## config.mk

```make
export PLATFORM = ihp-sg13g2
export DESIGN_NAME = cla_pipe_addsub
export DESIGN_NICKNAME = d
export VERILOG_FILES = /design/src/rtl/cla_pipe_addsub.sv
export SDC_FILE = /design/constraint.sdc
export NUM_CORES = 1
export LEC_CHECK = 0
export BUFFER_PORTS_ARGS = -buffer_cell sg13g2_buf_2
export CORE_MARGIN = 18
export CORE_UTILIZATION = 28
export DETAILED_ROUTE_END_ITERATION = 10
export HOLD_SLACK_MARGIN = 0.02
export SETUP_SLACK_MARGIN = 0.1
export SLEW_MARGIN = 20
export SYNTH_ARGS = -nofsm -noshare
export SYNTH_HDL_FRONTEND = slang
export SYNTH_SLANG_ARGS = --single-unit
```

## constraint.sdc

```tcl
create_clock -name clk -period 1.9 [get_ports clk]
set_input_delay 0.38 -clock clk [delete_from_list [all_inputs] [get_ports clk]]
set_output_delay 0.38 -clock clk [all_outputs]
set_load 0.02 [all_outputs]
```

## src/rtl/cla_pipe_addsub.sv

```systemverilog
// Pipelined carry-lookahead adder/subtractor: one GROUP-bit lookahead group per stage, valid/ready stream.
// Define CLA_PIPE_FLAGS_EN to add registered zero/neg result flags.
module cla_pipe_addsub #(
    parameter int WIDTH = 32,
    parameter int GROUP = 4
) (
    input  logic             clk,
    input  logic             rst_n,
    input  logic             in_valid,
    output logic             in_ready,
    input  logic [WIDTH-1:0] a,
    input  logic [WIDTH-1:0] b,
    input  logic             cin,
    input  logic             sub,
    output logic             out_valid,
    input  logic             out_ready,
    output logic [WIDTH-1:0] res,
    output logic             cout,
`ifdef CLA_PIPE_FLAGS_EN
    output logic             zero,
    output logic             neg,
`endif
    output logic             ovf
);

    localparam int NGRP = WIDTH / GROUP;

    // Returns {carry_out, sum} of one group with every carry expanded from G/P and the group carry-in.
    function automatic logic [GROUP:0] cla_group(input logic [GROUP-1:0] x,
                                                 input logic [GROUP-1:0] y,
                                                 input logic             ci);
        logic [GROUP-1:0] g;
        logic [GROUP-1:0] p;
        logic [GROUP:0]   c;
        logic             term;
        g    = x & y;
        p    = x ^ y;
        c    = '0;
        c[0] = ci;
        for (int i = 1; i <= GROUP; i++) begin
            term = ci;
            for (int j = 0; j < i; j++) term = term & p[j];
            c[i] = term;
            for (int j = 0; j < i; j++) begin
                term = g[j];
                for (int m = j + 1; m < i; m++) term = term & p[m];
                c[i] = c[i] | term;
            end
        end
        return {c[GROUP], p ^ c[GROUP-1:0]};
    endfunction

    logic [WIDTH-1:0]            bb_in;
    logic                        c0;
    logic                        en;
    logic [NGRP-1:0][WIDTH-1:0]  a_d, a_q, bb_d, bb_q;
    logic [NGRP-1:0]             cy_d, cy_q, vld_d, vld_q;
    logic                        ovf_d, ovf_q;
    logic                        unused_bb;

    assign bb_in = b ^ {WIDTH{sub}};
    assign c0    = cin ^ sub;

    // a_q[k] holds finished sum groups 0..k in place and untouched A operand groups above them,
    // so the last stage's a_q is the complete result.
    for (genvar k = 0; k < NGRP; k++) begin : stage
        localparam logic [WIDTH-1:0] GMASK = WIDTH'({GROUP{1'b1}}) << (k * GROUP);
        logic [WIDTH-1:0] a_src;
        logic [WIDTH-1:0] bb_src;
        logic             cy_src;
        logic             vld_src;
        logic [GROUP:0]   grp;

        if (k == 0) begin : from_in
            assign a_src   = a;
            assign bb_src  = bb_in;
            assign cy_src  = c0;
            assign vld_src = in_valid;
        end else begin : from_prev
            assign a_src   = a_q[k-1];
            assign bb_src  = bb_q[k-1];
            assign cy_src  = cy_q[k-1];
            assign vld_src = vld_q[k-1];
        end

        assign grp      = cla_group(a_src[k*GROUP +: GROUP], bb_src[k*GROUP +: GROUP], cy_src);
        assign a_d[k]   = (a_src & ~GMASK) | (WIDTH'(grp[GROUP-1:0]) << (k * GROUP));
        assign bb_d[k]  = bb_src;
        assign cy_d[k]  = grp[GROUP];
        assign vld_d[k] = vld_src;

        if (k == NGRP - 1) begin : last
            assign ovf_d = (a_src[WIDTH-1] == bb_src[WIDTH-1]) & (a_d[k][WIDTH-1] != a_src[WIDTH-1]);
        end
    end

    // Only the upper groups of each bb stage are consumed downstream.
    assign unused_bb = ^bb_q;

    assign out_valid = vld_q[NGRP-1];
    assign en        = ~out_valid | out_ready;
    assign in_ready  = en;

    always_ff @(posedge clk or negedge rst_n) begin
        if (!rst_n) begin
            a_q   <= '0;
            bb_q  <= '0;
            cy_q  <= '0;
            vld_q <= '0;
            ovf_q <= 1'b0;
        end else if (en) begin
            a_q   <= a_d;
            bb_q  <= bb_d;
            cy_q  <= cy_d;
            vld_q <= vld_d;
            ovf_q <= ovf_d;
        end
    end

    assign res  = out_valid ? a_q[NGRP-1] : '0;
    assign cout = out_valid & cy_q[NGRP-1];
    assign ovf  = out_valid & ovf_q;

`ifdef CLA_PIPE_FLAGS_EN
    logic zero_q, neg_q;

    always_ff @(posedge clk or negedge rst_n) begin
        if (!rst_n) begin
            zero_q <= 1'b0;
            neg_q  <= 1'b0;
        end else if (en) begin
            zero_q <= (a_d[NGRP-1] == '0);
            neg_q  <= a_d[NGRP-1][WIDTH-1];
        end
    end

    assign zero = out_valid & zero_q;
    assign neg  = out_valid & neg_q;
`endif

endmodule

```

==> results of run 1 <==
## per-stage QoR
stage               total power [uW]  setup slack (ns)  utilization  hold slack, ns  area (um2)
finish                         31400             0.322        0.328           0.271       34100
floorplan                      22300             0.671            -           0.261       29400
CTS                            31700             0.206        0.328           0.229       34100
global route                   32900             0.115        0.328           0.232       34100
global placement               24000             0.411        0.299           0.272       31100
detailed placement             24200             0.412        0.299           0.270       31100
## power breakdown
part	switching, uW	internal, uW
logic	2500	3750
clock network	2390	5040
registers	1530	16200
total	6420	25000
## area by class of cell
cell class / instances / area (um2)
Clock inverter: 1 / 5.44
Sequential cell: 385 / 18900
Timing Repair Buffer: 284 / 2470
Clock buffer: 66 / 2990
Fill cell: 6375 / 69800
Inverter: 11 / 59.9
Multi-Input combinational cell: 724 / 9740
## cell families (layout without fill, tap and decap cells)
family          after synthesis  after routing
simple gates                196            196
buf+inv                      77            362
compound gates              134            134
mux                         310            310
xor+xnor                     84             84
flops                       385            385
## layer usage
layer / routed length, um / track usage
Metal4: 93 / 0
Metal5: 2 / 0
Metal2: 21400 / 0.0956
Metal3: 23600 / 0.0877
## how the worst max path moves through the flow
stage                     startpoint                   to  cells past startpoint
after global placement     out_ready  stage[6].bb_src[25]                      7
after global routing        vld_q[7]               res[2]                      5
after floorplan             vld_q[7]             in_ready                      7
after CTS                   vld_q[7]               res[2]                      5
final                       vld_q[7]               res[2]                      5
after detailed placement   out_ready  stage[3].bb_src[19]                      7
## cell usage in the layout (no fill, tap or decap), drive strengths merged, types with 4 or more instances in the layout
cell	count
dfrbpq	385
a21oi	25
or2	9
nand2	73
inv	12
nor3	12
mux2	310
a22oi	4
xor2	22
o21ai	97
xnor2	62
nor2	34
and2	49
and3	7
buf	350
nand2b	7
a21o	5
## flip-flops by register name, summed over array words and instances, names as in the netlist
signal,cells
a_q,32
cy_q,8
vld_q,8
ovf_q,1
stage.bb_src,112
stage.a_src,224
## cells in the mapped netlist
master    number  area (um2)
buf_4         16         232
and3_1         7        88.9
a21oi_2        2        29.0
a21oi_1       23         209
xor2_1        22         319
and2_1        49         445
nand2b_1       7        63.5
a221oi_1       3        43.5
inv_1         11        59.9
nand3b_1       2        25.4
buf_1         10        72.6
nor3_1        11        99.8
nor2b_1        3        27.2
or2_1          9        81.6
buf_8          2        47.2
xnor2_1       62         900
mux2_2         1        20.0
buf_2         38         345
dfrbpq_1     385       18900
mux2_1       309        5610
o21ai_1       97         880
a21o_1         5        63.5
nor2_1        34         247
a22oi_1        4        43.4
nand2_1       73         530
nor3_2         1        16.3
==> results.py, run 1 <==
metrics = {
    "routing": {
        "first_pass_iters": 4,
        "final_antenna_net_count": 0,
        "drtIter0Drc": 332,
        "wl_per_cell_um": 30.7,
        "routed_via_density": 6.08,
        "routed_wirelength_mm": 45.1,
        "drc": 0,
        "vias": 8948,
    },
    "floorplan": {
        "start_util": 0.282,
        "io_pins": 106,
        "rows": 85,
        "die_y_um": 360,
        "floorplan.tapcells": 0,
        "die-area_mm2": 0.129,
        "die_x_um": 360,
        "coreArea_mm2": 0.104,
    },
    "synthesis": {
        "synth_comb_area_leader": "multiplexers",
        "yosysUniqueCellTypes": 26,
        "synth_seq_cells": 385,
        "ys_warn_count": 1,
        "synth.net_count": 1256,
        "netlist_area_mm2": 0.0294,
        "synth_compound_area_frac": 0.0432,
        "muxShareOfSynthArea": 0.192,
        "syn_inst": 1186,
        "synthSimpleGateAreaFrac": 0.0553,
        "ys_seq_area_frac": 0.643,
        "syn_area_per_cell_um2": 24.8,
        "synthXorXnorAreaFrac": 0.0415,
    },
    "worst_setup_path": {
        "cp_max_fo": 8,
        "cpMostUsedCell": "buf_1",
        "critPathMaxStageDelay_ns": 0.20,
        "cp_top_family": "buffers and inverters",
        "crit_path_top_delay_cell": "buf_1",
        "end_kind": "output port",
        "reg2reg_depth": 8,
        "critPathKind": "flip-flop to output port",
        "cp_data_required_time_ns": 1.52,
        "rrSetupSlack_ns": 0.65,
        "timing.rr.end": "cy_q[0]",
        "start_kind": "flip-flop",
        "crit_buf_inv": 4,
        "worstPathArrival_ns": 1.20,
        "r2r-start": "vld_q[7]",
        "path_cells": "buf_1 -> buf_1 -> buf_1 -> and2_1 -> buf_2",
    },
    "finish": {
        "layout.nets": 1534,
        "synthToLayoutAreaGrowth_pct": 16.3,
        "drive_gt1_frac": 0.147,
        "diodes": 0,
        "finalNonFillerCells": 1471,
    },
    "cts": {
        "htreeDepth": 3,
        "cts.clk_slew.worst_paths_ns": 0.03,
        "root_buffer": "buf_16",
        "clk_path_buf_depth": 3,
        "cts_hold_buf": 0,
        "post_cts.repair.setup_buffers": 0,
        "clkLatencyLatePin_ns": 0.28,
        "cts_made_buffers": 58,
        "clock-sinks": 385,
        "cts_tree": "done",
        "ctsResizeCount": 0,
    },
    "place": {
        "io_buffers": 105,
        "dp.final_hpwl_mm": 34.8,
        "dp.cells": 1404,
        "place_congestion": 0.492,
    },
    "sta": {
        "worstMarginPinSlew_ns": 0.295,
        "finalHoldViolations": 0,
        "fin_skew_ns": 0.00762,
        "setup_viol": 0,
        "tns_ns": 0,
        "maxSlewHeadroom": 0.882,
        "fin_crit_ns": 1.58,
        "rsz0062_at_grt": "false",
        "clock.fmax_ghz": 0.634,
        "maxSlewViolCount": 0,
        "drv_fanout": 0,
        "fin_crit_sh": 0.830,
    },
    "job": {
        "cap_violations": 0,
    },
    "power_and_ir_drop": {
        "pwr_density_cell_mw_per_mm2": 921,
        "cellLeakagePower_uw": 4.64,
        "ir_drop_mv": 19.1,
    },
    "global_route": {
        "antenna_found_initial": 0,
        "grt_use_total": 0.0458,
        "grt_max_degree": 9,
        "grt_pass1_wl_mm": 69.9,
        "grt_pass1_vias": 10042,
        "grt_remaining_overflow": 0,
    },
    "worst_hold_path": {
        "hold_path_class": "flip-flop to flip-flop",
        "hold_depth": 1,
        "hold_end": "vld_q[7]",
        "worstHoldStart": "vld_q[6]",
    },
    "status": {
        "status": "completed",
    },
}
Power figures use the tool's default switching activity.
==> inputs of run 2 (changes only) <==
--- a/config.mk
+++ b/config.mk
@@ -5,6 +5,7 @@
 export SDC_FILE = /design/constraint.sdc
 export NUM_CORES = 1
 export LEC_CHECK = 0
+export ABC_AREA = 1
 export BUFFER_PORTS_ARGS = -buffer_cell sg13g2_buf_2
 export CORE_MARGIN = 18
 export CORE_UTILIZATION = 28
==> constraint.sdc (replaced) <==
create_clock -name clk -period 1.3 [get_ports clk]
set_input_delay 0.26 -clock clk [delete_from_list [all_inputs] [get_ports clk]]
set_output_delay 0.26 -clock clk [all_outputs]
set_load 0.02 [all_outputs]
==> results.py, run 2 <==
metrics = {
    "power_and_ir_drop": {
        "combPwrFrac": 0.235,
        "p_sw_uw": 10300,
        "clkPwrFrac": 0.227,
        "pwr_density_cell_mw_per_mm2": 1330,
        "cellLeakagePower_uw": 4.52,
        "swShare": 0.215,
        "seqPwrFrac": 0.537,
        "internal_power_uw": 37500,
        "ir_drop_mv": 40.8,
    },
    "finish": {
        "layout.nets": 1749,
        "final_area_mm2": 0.0360,
        "diodes": 0,
        "final_common_cell": "dfrbpq_1",
        "final_cell_mix": "dfrbpq_1, mux2_1, nand2_1",
        "utilization": 0.348,
        "drive_gt1_frac": 0.221,
        "largest_register_ffs": 224,
        "synthToLayoutAreaGrowth_pct": 23.5,
    },
    "cts": {
        "clkLatencyLatePin_ns": 0.28,
        "clock-sinks": 385,
        "cts.clk_slew.worst_paths_ns": 0.02,
        "htreeDepth": 3,
        "cts_made_buffers": 58,
        "cts_tree": "done",
        "root_buffer": "buf_16",
        "clk_path_buf_depth": 3,
    },
    "routing": {
        "drc": 0,
        "first_pass_iters": 4,
        "final_antenna_net_count": 0,
        "wl_per_cell_um": 26.8,
        "vias": 9694,
        "routed_via_density": 5.75,
        "drtIter0Drc": 264,
        "routed_wirelength_mm": 45.3,
    },
    "sta": {
        "fin_skew_ns": 0.00775,
        "setup_viol": 0,
        "rsz0062_at_grt": "true",
        "worstMarginPinSlew_ns": 0.238,
        "drv_fanout": 0,
        "fin_crit_sh": 0.922,
        "maxSlewViolCount": 0,
        "maxSlewHeadroom": 0.905,
        "fin_crit_ns": 1.20,
        "finalHoldViolations": 0,
        "clock.fmax_ghz": 0.834,
    },
    "synthesis": {
        "netlist_area_mm2": 0.0292,
        "synth_common_cells": "dfrbpq_1, mux2_1, nand2_1",
        "synth.net_count": 1419,
        "ys_seq_area_frac": 0.647,
        "synth_area_leader_cell": "dfrbpq_1",
        "synthTopCellsByArea": "dfrbpq_1, mux2_1, nand2_1",
        "syn_inst": 1349,
        "synth.most_common_cell": "dfrbpq_1",
        "synth_seq_cells": 385,
        "synth_ff_type": "dfrbpq_1",
        "yosysUniqueCellTypes": 24,
        "ys_warn_count": 1,
        "synth.top_cell.area_share": 0.647,
        "syn_area_per_cell_um2": 21.6,
    },
    "place": {
        "place_congestion": 0.490,
        "place_area_mm2": 0.0317,
        "dp.final_hpwl_mm": 34.8,
        "io_buffers": 105,
    },
    "floorplan": {
        "start_util": 0.282,
        "die-area_mm2": 0.129,
        "io_pins": 106,
        "coreArea_mm2": 0.103,
        "die_x_um": 359,
        "rows": 85,
        "die_y_um": 359,
        "floorplan.tapcells": 0,
    },
    "worst_setup_path": {
        "startpoint": "vld_q[7]",
        "cp_data_required_time_ns": 1.04,
        "critPathKind": "flip-flop to output port",
        "r2r-start": "stage[2].bb_src[8]",
        "start_kind": "flip-flop",
        "cp_max_fo": 3,
        "reg2reg_depth": 10,
        "worstPathArrival_ns": 0.94,
        "end_kind": "output port",
    },
    "worst_hold_path": {
        "worstHoldStart": "out_ready",
        "hold_path_class": "input port to flip-flop",
        "hold_depth": 2,
    },
    "global_route": {
        "grt_pass1_vias": 10623,
        "grt_remaining_overflow": 0,
        "grt_use_total": 0.0457,
        "grt_pass1_wl_mm": 70.3,
        "grt_max_degree": 9,
        "antenna_found_initial": 0,
    },
    "status": {
        "status": "completed",
    },
    "job": {
        "cap_violations": 0,
    },
}
run 2: cell types whose count changed in the layout (fill, tap and decap cells not counted), sizes merged, moves of 7 or more:
cell / change
a21oi: +61
nor2: +54
xor2: +8
xnor2: -13
buf: +55
nand2: +124
or2: -9
mux2: -98
and2: -49
nand3: +10
and3: -7
inv: +98
nor3: -9
run 2: timing repair:
item                                    in CTS  in global routing
hold buffers                                 0                  0
setup buffers                                5                 15
endpoints found under the setup margin     285                234
resized for setup                           24                160
pin swaps                                    2                 11
run 2: final cells by class:
class / count / area (um2)
sequential: 385 / 18900
inverter: 109 / 642
fill: 6335 / 67500
clock inverter: 1 / 5.44
clock buffer: 66 / 2990
timing repair buffer: 339 / 4390
multi-input combinational: 786 / 9120
run 2: critical path, stage by stage (launching register included):
cell,delay [ns]
dfrbpq_2,0.19
nor2b_2,0.18
buf_8,0.12
inv_8,0.03
buf_16,0.07
buf_16,0.07
run 2: path summary, 6_finish.rpt:
path	slack, ns	endpoint
setup reg to reg	0.11	stage[3].a_src[11]
min in group asynchronous	0.26	a_q[237]
setup / recovery	0.10	in_ready
hold reg to reg	0.29	stage[2].a_src[2]
hold / removal	0.17	a_q[254]
max in group asynchronous	0.55	stage[7].a_src[9]
run 2: power by group through the flow:
stage / Combinational [uW] / Sequential [uW] / Clock, uW
after floorplan: 7080 / 25000 / 0
after global placement: 9380 / 25800 / 0
after detailed placement: 9610 / 25900 / 0
after CTS: 9810 / 25800 / 11000
after global routing: 12400 / 26200 / 11400
final: 11300 / 25700 / 10900
run 2: stage by stage:
stage,worst slack [ns],setup TNS [ns],std cells,total power [uW],hold WS [ns]
global route,-0.0130,-0.0130,1686,50100,0.123
finish,0.101,0,1686,47800,0.167
floorplan,0.218,0,1349,32100,0.263
detailed placement,-0.182,-16.48,1599,35500,0.282
CTS,0.0361,0,1671,46600,0.125
global placement,-0.0883,-10.56,1598,35100,0.276
run 2: cell families after synthesis:
kind of cell | count (synthesis) | share of synthesized area
and+or+nand+nor | 311 | 0.0807
DFF | 385 | 0.647
buffers and inverters | 178 | 0.0439
muxes | 212 | 0.132
xor gates and xnor gates | 79 | 0.0393
AOI/OAI and AO/OA | 184 | 0.0575
run 2: per-layer routing:
layer | global-route usage | wire length (um)
Metal2 | 0.0982 | 22100
Metal3 | 0.0852 | 22900
Metal4 | 0 | 270
Metal5 | 0 | 0
